<file path="config.mk">
export PLATFORM = asap7
export DESIGN_NAME = motor_input_cond
export DESIGN_NICKNAME = d
export VERILOG_FILES = /design/src/rtl/motor_input_cond.sv
export SDC_FILE = /design/constraint.sdc
export NUM_CORES = 1
export LEC_CHECK = 0
export BUFFER_PORTS_ARGS = -buffer_cell BUFx3_ASAP7_75t_R
export CAP_MARGIN = 20
export CORE_ASPECT_RATIO = 1.1
export CORE_MARGIN = 1
export CORE_UTILIZATION = 35
export CORNER = TC
export CTS_CLUSTER_DIAMETER = 40
export CTS_CLUSTER_SIZE = 25
export DETAILED_ROUTE_END_ITERATION = 8
export PLACE_DENSITY_LB_ADDON = 0.08
export SETUP_SLACK_MARGIN = 20.0
export SYNTH_ARGS = -nofsm -noshare
export SYNTH_HDL_FRONTEND = slang
export SYNTH_SLANG_ARGS = --single-unit
</file>
<file path="constraint.sdc">
# times in ps, capacitances in fF
create_clock -name clk -period 240 [get_ports clk]
set_input_delay 24 -clock clk [delete_from_list [all_inputs] [get_ports clk]]
set_output_delay 24 -clock clk [all_outputs]
set_load 2 [all_outputs]
</file>
<file path="src/rtl/motor_input_cond.sv">
// motor_input_cond: synchronises, debounces and conditions the push-button
// and both limit switches feeding the motor up/down controller.
// Optional build macro: MOTOR_COND_HOLDOFF_EN adds a post-press holdoff window
// during which further button presses are ignored.
module motor_input_cond #(
   parameter int unsigned DEBOUNCE = 16,
   parameter int unsigned CNT_W    = 5,
   parameter int unsigned HOLDOFF  = 1000,
   parameter int unsigned HOLD_W   = 10
) (
   input  logic clk,
   input  logic rst,
   input  logic btn_raw,
   input  logic up_lim_raw,
   input  logic dn_lim_raw,
   input  logic fault_clr,
   output logic activate,
   output logic up_limit,
   output logic dn_limit,
   output logic fault
);

   // Channel indices into the per-input vectors below.
   localparam int unsigned CH_BTN = 0;
   localparam int unsigned CH_UP  = 1;
   localparam int unsigned CH_DN  = 2;
   localparam int unsigned N_CH   = 3;

   localparam logic [CNT_W-1:0] CNT_MAX = CNT_W'(DEBOUNCE - 1);

   logic [N_CH-1:0]  raw;
   logic [N_CH-1:0]  s1;
   logic [N_CH-1:0]  s2;
   logic [N_CH-1:0]  stable;
   logic [N_CH-1:0]  accept;
   logic [CNT_W-1:0] cnt [N_CH];

   logic btn_rise;
   logic fault_set;
   logic hold_clear;
   logic fire;

   assign raw = {dn_lim_raw, up_lim_raw, btn_raw};

   // Two-flop synchroniser for every raw input.
   always_ff @(posedge clk) begin
      if (rst) begin
         s1 <= '0;
         s2 <= '0;
      end else begin
         s1 <= raw;
         s2 <= s1;
      end
   end

   // A channel flips its stable level once the differing synced value has
   // held for DEBOUNCE consecutive cycles.
   always_comb begin
      accept = '0;
      for (int unsigned i = 0; i < N_CH; i++) begin
         accept[i] = (s2[i] != stable[i]) && (cnt[i] == CNT_MAX);
      end
   end

   // Per-channel debounce counter and accepted stable level.
   always_ff @(posedge clk) begin
      if (rst) begin
         stable <= '0;
         for (int unsigned i = 0; i < N_CH; i++) begin
            cnt[i] <= '0;
         end
      end else begin
         for (int unsigned i = 0; i < N_CH; i++) begin
            if (s2[i] == stable[i]) begin
               cnt[i] <= '0;
            end else if (accept[i]) begin
               stable[i] <= s2[i];
               cnt[i]    <= '0;
            end else begin
               cnt[i] <= cnt[i] + CNT_W'(1);
            end
         end
      end
   end

   assign btn_rise  = accept[CH_BTN] & s2[CH_BTN];
   assign fault_set = stable[CH_UP] & stable[CH_DN];

`ifdef MOTOR_COND_HOLDOFF_EN
   logic [HOLD_W-1:0] hold_cnt;

   assign hold_clear = (hold_cnt == '0);

   // Holdoff window: reloads on every pulse, counts down to idle.
   always_ff @(posedge clk) begin
      if (rst) begin
         hold_cnt <= '0;
      end else if (fire) begin
         hold_cnt <= HOLD_W'(HOLDOFF - 1);
      end else if (hold_cnt != '0) begin
         hold_cnt <= hold_cnt - HOLD_W'(1);
      end
   end
`else
   logic unused_hold_params;

   assign hold_clear         = 1'b1;
   assign unused_hold_params = ^{HOLDOFF, HOLD_W};
`endif

   // A press fires only when no fault is present or being raised this edge.
   always_comb begin
      fire = btn_rise & hold_clear & ~fault & ~fault_set;
   end

   // Registered activate pulse and sticky fault flag; set beats clear.
   always_ff @(posedge clk) begin
      if (rst) begin
         activate <= 1'b0;
         fault    <= 1'b0;
      end else begin
         activate <= fire;
         if (fault_set) begin
            fault <= 1'b1;
         end else if (fault_clr) begin
            fault <= 1'b0;
         end
      end
   end

   assign up_limit = stable[CH_UP];
   assign dn_limit = stable[CH_DN];

endmodule

</file>
==> flow_summary.ini, run 1 <==
[sta]
setup_viol = 0
fin_tns_setup_ps = 0
fmax_mhz = 5150
rsz0062_at_grt = false
fin_crit_sh = 0.810
maxSlewViolCount = 0
period_minus_slack_ps = 194
slew_headroom = 0.811
hold_violations = 0
setup_slack_ps = 45.7
skew_ps = 4.37
worst_pin_slew_ps = 60.6

[placement]
hpwlAfterDp_um = 134
post-place-ws_ps = 55.4
gp_congestion = 0.489
numPortBuffers = 9

[power]
swShare = 0.216
netSwitchingPower_w = 0.0000429
vdd_drop_max_uv = 1840
p_seq_frac = 0.656
p_int_w = 0.000155
p_per_area_mw_per_mm2 = 11700
power_frac_comb = 0.053
clkPwrFrac = 0.291
p_leak_nw = 14.3
fin_total_pwr_w = 0.000198

[logic_synthesis]
synthSimpleGateAreaFrac = 0.246
synth_seq_cells = 26
ys_seq_area_frac = 0.550
synth_ff_type = DFFHQNx1
synth_xor_area_frac = 0.0708
synthAdderAreaFrac = 0
synth.top_cell.area_share = 0.550
syn_area_per_cell_um2 = 0.152
syn-cell-area_um2 = 13.8
syn_inst = 91
async_flop_share = 0
synth.most_common_cell = DFFHQNx1
synth_commonest_cells = 26 x DFFHQNx1, 14 x AND3x1, 8 x INVx1
ys_warn_count = 1
synth_comb_area_leader = simple AND/OR/NAND/NOR gates
yosysUniqueCellTypes = 19
yosys-top-cells-area = DFFHQNx1 55%, AND3x1 8.9%, XOR2x2 5.8%
synth-compound-area-share = 0.0983
syn-num-nets = 97
yosysTopAreaCell = DFFHQNx1

[critical_path]
reg2reg_from = cnt[0][0]$_SDFF_PN0_
critPathLaunch = stable[2]$_SDFFE_PP0P_
cp_cell_sequence = INVx1 -> BUFx3
r2r-end = activate$_SDFF_PP0_
critPathCapture = dn_limit
reg2reg_depth = 3
required_ps = 216
critPathMaxFanout = 5
arrival_ps = 170
slowest_stage = DFFHQNx1
end_kind = output pin
critical_path.startpoint_type = flop
r2r_slack_ps = 55
slowest_delay_ps = 83
crit_type = reg2out

[floorplan]
ioPinCount = 10
coreArea_um2 = 38.5
die_x_um = 7.99
rows = 24
start_util = 0.358
die_y_um = 8.58
die_area_um2 = 68.5

[routing]
vias = 769
post_drt_wl_per_cell_um = 1.11
drt_iter0_markers = 15
drc_errors = 0
dr.pass1.iters = 2
routed_wl_um = 177
route.m3.wl_um = 81
via_per_inst = 4.81
wl_m2_um = 78
dr_wl_m4_um = 10
drt.antenna.violating_nets = 0

[layout]
layout-drive-gt1-share = 0.357
n_antenna_cell = 0
syn2layout_area_growth_pct = 22.5
fin_nets = 119

[global_route]
globalRoute.totalOverflow = 0
grtUsageTotal = 0.0361
m3_usage = 0.0668
grt_pass1_vias = 775
grt_max_degree = 17
gr-usage-m2 = 0.0763
grt_use_m4 = 0.0166
grt_pass1_wl_um = 323
top_usage_layer = M2

[clocking]
hold_buffers = 9
cts_tree = built
clockRootBuffer = BUFx2
htreeDepth = 1
cts_made_buffers = 3
cts_resized = 0
clockBufferDepth = 2
path_clk_slew_ps = 43
cts_setup_buffers = 0
clock_latency_ps = 50
cts_sinks = 26

[flow_run]
cap_viol_max_count = 0

[hold_path]
hold_depth = 4
hp-class = in2reg

[run_status]
status = finished clean
sequential cells by signal, summed over array words and instances (netlist names):
signal	flops
cnt	15
s1	3
s2	3
stable	3
activate	1
fault	1
final cells by class:
type / count / area (um2)
fillers: 187 / 21.6
flip-flops and latches: 26 / 7.58
multi-input cells: 55 / 5.73
repair buffers: 18 / 1.44
well taps: 48 / 1.40
inverters: 9 / 0.408
clock buffers: 4 / 0.335
layer usage:
layer | up-vias | share of wire
M1 | 345 | -
M2 | 399 | 0.44
M3 | 17 | 0.46
M4 | 8 | 0.056
M5 | 0 | 0.034
M6 | 0 | 0
M7 | - | 0
power groups by stage:
| stage | Sequential (W) | Clock (W) | Combinational [W] |
|---|---|---|---|
| after detailed placement | 0.000136 | 0 | 0.00000807 |
| after global placement | 0.000136 | 0 | 0.00000808 |
| final | 0.000130 | 0.0000577 | 0.0000105 |
| after global routing | 0.000130 | 0.0000628 | 0.0000110 |
| after CTS | 0.000130 | 0.0000596 | 0.0000106 |
| after floorplan | 0.000136 | 0 | 0.00000537 |
cells in the final DEF (no fill, tap or decap):
cell and n:
AND2x2 7, AND3x1 14, AND3x2 1, AND4x1 1
AOI211x1 1, BUFx2 12, BUFx3 9, BUFx4f 1
DFFHQNx1 26, INVx1 8, INVx2 1, NAND2x1 5
NOR2x1 4, OA211x2 3, OA21x2 1, OAI21x1 5
OAI22x1 1, OR3x1 3, OR4x1 3, XOR2x1 1
XOR2x2 5
logic make-up (layout without fill, tap and decap cells):
family,Yosys count,in the layout
compound gates,11,11
buf+inv,10,31
simple gates,38,38
flops,26,26
xor+xnor,6,6
critical path: cells and delay by family, from the launching register on:
| kind | cells | cell delay, ps |
|---|---|---|
| flops | 1 | 83 |
| buf+inv | 2 | 37 |
metrics by stage:
| step | instance area [um2] | instances | hold slack [ps] | util |
|---|---|---|---|---|
| 6_report | 16.9 | 160 | 7.71 | 0.439 |
| 3_3_place_gp | 15.9 | 147 | 43.3 | 0.413 |
| 4_1_cts | 16.9 | 160 | 6.66 | 0.439 |
| 2_1_floorplan | 13.8 | 91 | 19.5 | - |
| 5_1_grt | 16.9 | 160 | 5.17 | 0.439 |
| 3_5_place_dp | 15.9 | 147 | 43.4 | 0.413 |
worst min path at each step:
stage                   start                  to  slack [ps]
floorplan                 rst    s2[0]$_SDFF_PP0_          19
global placement          rst    s2[0]$_SDFF_PP0_          43
detailed placement        rst    s2[0]$_SDFF_PP0_          43
CTS                 fault_clr  fault$_SDFFE_PP0P_           7
global route        fault_clr  fault$_SDFFE_PP0P_           5
finish              fault_clr  fault$_SDFFE_PP0P_           8
Note: power is estimated with default switching activity, not from simulation.
==> inputs of run 2 (changes only) <==
==> constraint.sdc (replaced) <==
# times in ps, capacitances in fF
create_clock -name clk -period 170 [get_ports clk]
set_input_delay 17 -clock clk [delete_from_list [all_inputs] [get_ports clk]]
set_output_delay 17 -clock clk [all_outputs]
set_load 2 [all_outputs]
==> flow_summary.ini, run 2 (synthesized netlist as in run 1, its figures left out) <==
[sta]
worst_pin_slew_ps = 45.2
hold_ws_ps = 3.22
rsz0062_at_grt = true
setup_slack_ps = -6.16
maxSlewViolCount = 0
fin_crit_sh = 1.04
setup_viol = 5
hold_violations = 0
slew_headroom = 0.859
skew_ps = 3.94
period_minus_slack_ps = 176
fmax_mhz = 5680

[power]
p_leak_nw = 21.5
swShare = 0.219
p_int_w = 0.000212
clkPwrFrac = 0.254
power_frac_comb = 0.074
vdd_drop_max_uv = 2610
p_per_area_mw_per_mm2 = 13600
netSwitchingPower_w = 0.0000597
p_seq_frac = 0.673

[layout]
seqCellArea_um2 = 7.58
layout-drive-gt1-share = 0.510
fin_nets = 151
largest_reg_flops = 15
top_register = cnt
finalCoreUtilization = 0.519
final_common_cell = BUFx3
n_antenna_cell = 0
multi_input_area_um2 = 5.85
fillers = 206
syn2layout_area_growth_pct = 44.7
layout_common_cells = 37 x BUFx3, 26 x DFFHQNx1, 14 x AND3x1

[global_route]
globalRoute.totalOverflow = 0
grt_pass1_vias = 940
grt_max_degree = 14
grtUsageTotal = 0.0414
grt_pass1_wl_um = 371

[critical_path]
r2r_slack_ps = -3
arrival_ps = 159
crit_type = reg2out
reg2reg_from = stable[1]$_SDFFE_PP0P_
cp_cell_sequence = BUFx3 -> INVx2 -> BUFx3
r2r-end = cnt[1][2]$_SDFF_PN0_
required_ps = 153
slowest_stage = DFFHQNx1
critPathMaxFanout = 2
end_kind = output pin
cp_common_cell = BUFx3
slowest_delay_ps = 62
critPathCapture = dn_limit
critical_path.startpoint_type = flop
critPathLaunch = stable[2]$_SDFFE_PP0P_
reg2reg_depth = 4

[clocking]
cts_made_buffers = 3
path_clk_slew_ps = 41
clockRootBuffer = BUFx2
clock_latency_ps = 49
htreeDepth = 1
cts_sinks = 26
cts_tree = built
clockBufferDepth = 2

[floorplan]
rows = 24
start_util = 0.358
coreArea_um2 = 38.5
die_area_um2 = 68.5
die_y_um = 8.58
die_x_um = 7.99
ioPinCount = 10

[flow_run]
cap_viol_max_count = 0

[routing]
drc_errors = 0
routed_wl_um = 215
dr.pass1.iters = 2
drt_iter0_markers = 7
post_drt_wl_per_cell_um = 1.13
drt.antenna.violating_nets = 0
via_per_inst = 4.71
vias = 900

[run_status]
violations = negative setup slack
status = complete, but fails checks

[placement]
post-place-ws_ps = -1.48
hpwlAfterDp_um = 147
numPortBuffers = 9
gp_congestion = 0.487

[hold_path]
hp-class = in2reg
-- run 2: changes by cell type in the layout (fill, tap and decap cells not counted), sizes merged --
cell / change
BUF: +31
-- run 2: layout make-up --
type,instances,area share
sequential,26,0.380
timing repair buffer,50,0.224
inverter,9,0.0219
clock buffer,3,0.0110
tap,48,0.0701
multi-input combinational,55,0.293
-- run 2: worst min-delay path by stage --
stage	slack (ps)	start	endpoint	cells past startpoint
after floorplan	12	rst	s2[0]$_SDFF_PP0_	1
after global placement	36	rst	s2[0]$_SDFF_PP0_	2
after detailed placement	36	rst	s2[0]$_SDFF_PP0_	2
after CTS	0.03	fault_clr	fault$_SDFFE_PP0P_	4
after global routing	1	fault_clr	fault$_SDFFE_PP0P_	4
final	3	fault_clr	fault$_SDFFE_PP0P_	4
-- run 2: critical path, delay by kind of cell (launching register included) --
kind | cells | cell delay [ps]
flip-flops | 1 | 62
buffers and inverters | 3 | 48
-- run 2: metrics by stage --
step                instance area [um2]  std cells  power (W)  TNS (ps)
floorplan                          13.9         91   0.000200     -28.4
finish                             20.0        191   0.000272     -16.3
global route                       20.0        191   0.000278     -51.3
CTS                                19.8        190   0.000274     -17.8
global placement                   17.4        161   0.000206   -0.0854
detailed placement                 17.4        161   0.000206     -1.48
-- run 2: routing by layer --
| layer | track usage | vias to the layer above | routed length, um |
|---|---|---|---|
| M3 | 0.0872 | 16 | 110 |
| M6 | 0 | 0 | 0 |
| M4 | 0.0148 | 5 | 8 |
| M1 | - | 407 | - |
| M2 | 0.0828 | 472 | 91 |
| M5 | 0.0155 | 0 | 4 |
| M7 | 0 | - | 0 |
-- run 2: timing repair --
item	4_1_cts	5_1_grt
setup buffers	17	1
endpoints found under the hold margin	8	0
pin swaps	10	4
endpoints found under the setup margin	20	24
hold buffers	9	0
gates resized for setup	3	2
-- run 2: power groups by stage --
| stage | sequential [W] | combinational [W] | clock, W |
|---|---|---|---|
| 2_1_floorplan | 0.000192 | 0.00000807 | 0 |
| 3_3_place_gp | 0.000191 | 0.0000147 | 0 |
| 3_5_place_dp | 0.000191 | 0.0000148 | 0 |
| 4_1_cts | 0.000183 | 0.0000201 | 0.0000713 |
| 5_1_grt | 0.000183 | 0.0000209 | 0.0000743 |
| 6_report | 0.000183 | 0.0000201 | 0.0000691 |
==> inputs of run 3 (changes only) <==
--- a/config.mk
+++ b/config.mk
@@ -9,7 +9,7 @@
 export CAP_MARGIN = 20
 export CORE_ASPECT_RATIO = 1.1
 export CORE_MARGIN = 1
-export CORE_UTILIZATION = 35
+export CORE_UTILIZATION = 51
 export CORNER = TC
 export CTS_CLUSTER_DIAMETER = 40
 export CTS_CLUSTER_SIZE = 25
==> flow_summary.ini, run 3 (synthesized netlist as in run 1, its figures left out) <==
[run_status]
status = complete, but fails checks
violations = negative setup slack

[critical_path]
slowest_stage = DFFHQNx1
timing.critical_path.buf_inv = 3
cp_top_family = flip-flops
critPathLaunch = stable[2]$_SDFFE_PP0P_
critical_path.startpoint_type = flop
arrival_ps = 159
reg2reg_from = stable[1]$_SDFFE_PP0P_
end_kind = output pin
required_ps = 153
crit_type = reg2out
critPathMaxFanout = 2
cp_cell_sequence = BUFx3 -> INVx2 -> BUFx6f
slowest_delay_ps = 62

[sta]
fin_crit_sh = 1.03
skew_ps = 3.87
maxSlewViolCount = 0
hold_violations = 0
worst_pin_slew_ps = 49.0
fmax_mhz = 5700
rsz0062_at_grt = true
fin_tns_setup_ps = -13.3
hold_ws_ps = 2.97
setup_viol = 5
setup_slack_ps = -5.53
period_minus_slack_ps = 176
slew_headroom = 0.847

[routing]
dr.pass1.iters = 2
drt_iter0_markers = 8
vias = 926
drt.antenna.violating_nets = 0
via_per_inst = 5.12
drc_errors = 0
post_drt_wl_per_cell_um = 1.12
routed_wl_um = 203

[power]
p_leak_nw = 21.6
p_per_area_mw_per_mm2 = 13700
vdd_drop_max_uv = 7930

[clocking]
path_clk_slew_ps = 40
htreeDepth = 1
cts_tree = built
clock_latency_ps = 48
clockRootBuffer = BUFx2
cts_made_buffers = 3
clockBufferDepth = 2
cts_sinks = 26

[placement]
hpwlAfterDp_um = 149
numPortBuffers = 9
gp_congestion = 0.542
post-place-ws_ps = -3.90

[floorplan]
die_area_um2 = 51.9
ioPinCount = 10
start_util = 0.547
die_y_um = 7.45
die_x_um = 6.96
rows = 19
coreArea_um2 = 25.2

[layout]
syn2layout_area_growth_pct = 42.6
final_common_cell = BUFx3
seqCellArea_um2 = 7.58
layout_common_cells = 37 x BUFx3, 26 x DFFHQNx1, 14 x AND3x1
fin_nets = 151
fillers = 128
multi_input_area_um2 = 5.85
layout-drive-gt1-share = 0.510
top_register = cnt
n_antenna_cell = 0
largest_reg_flops = 15

[global_route]
grt_pass1_wl_um = 357
globalRoute.totalOverflow = 0
grt_max_degree = 14
grtUsageTotal = 0.0513
grt_pass1_vias = 917

[hold_path]
hp-class = in2reg
worstHoldStart = fault_clr

[flow_run]
cap_viol_max_count = 0
run 3: repair_timing:
| item | 4_1_cts | 5_1_grt |
|---|---|---|
| gates resized for setup | 2 | 4 |
| pin swaps | 11 | 5 |
| setup endpoints to repair | 20 | 23 |
| setup buffers | 13 | 3 |
| hold buffers | 9 | 0 |
| endpoints found under the hold margin | 8 | 0 |
run 3: power breakdown:
part / total, W / leakage, nW / switching (W) / internal (W)
Combinational: 0.0000195 / 15.7 / 0.00000737 / 0.0000121
Sequential: 0.000183 / 5.74 / 0.00000173 / 0.000181
Clock: 0.0000678 / 0.205 / 0.0000492 / 0.0000186
run 3: through the flow:
| stage | cell area (um2) | cells | power [W] | utilization |
|---|---|---|---|---|
| floorplan | 13.9 | 91 | 0.000200 | - |
| global placement | 17.2 | 153 | 0.000206 | 0.682 |
| detailed placement | 17.2 | 153 | 0.000206 | 0.682 |
| CTS | 19.2 | 178 | 0.000272 | 0.763 |
| global route | 19.7 | 181 | 0.000276 | 0.780 |
| finish | 19.7 | 181 | 0.000270 | 0.780 |
run 3: final timing paths:
path              slack (ps)                    to  cells past startpoint
setup / recovery          -6              dn_limit                      3
hold / removal             3    fault$_SDFFE_PP0P_                      4
setup reg to reg          -2  cnt[1][4]$_SDFF_PN0_                      4
hold reg to reg           45      s2[2]$_SDFF_PP0_                      1
run 3: area by class of cell:
type	instances	share of cell area
Timing Repair Buffer	50	0.228
Inverter	9	0.0222
Multi-Input combinational cell	55	0.297
Clock buffer	3	0.0111
Sequential cell	26	0.385
Tap cell	38	0.0563
run 3: per-layer routing:
| metal | vias up | GRT usage | wire length, um |
|---|---|---|---|
| M6 | 0 | 0 | 0 |
| M3 | 27 | 0.112 | 106 |
| M7 | - | 0 | 0 |
| M5 | 0 | 0.0111 | 1 |
| M1 | 407 | - | - |
| M2 | 486 | 0.105 | 84 |
| M4 | 6 | 0.0198 | 10 |
run 3: worst min-delay path, stage by stage:
cell	delay (ps)
BUFx2	13
BUFx3	15
OAI22x1	8
AND2x2	19
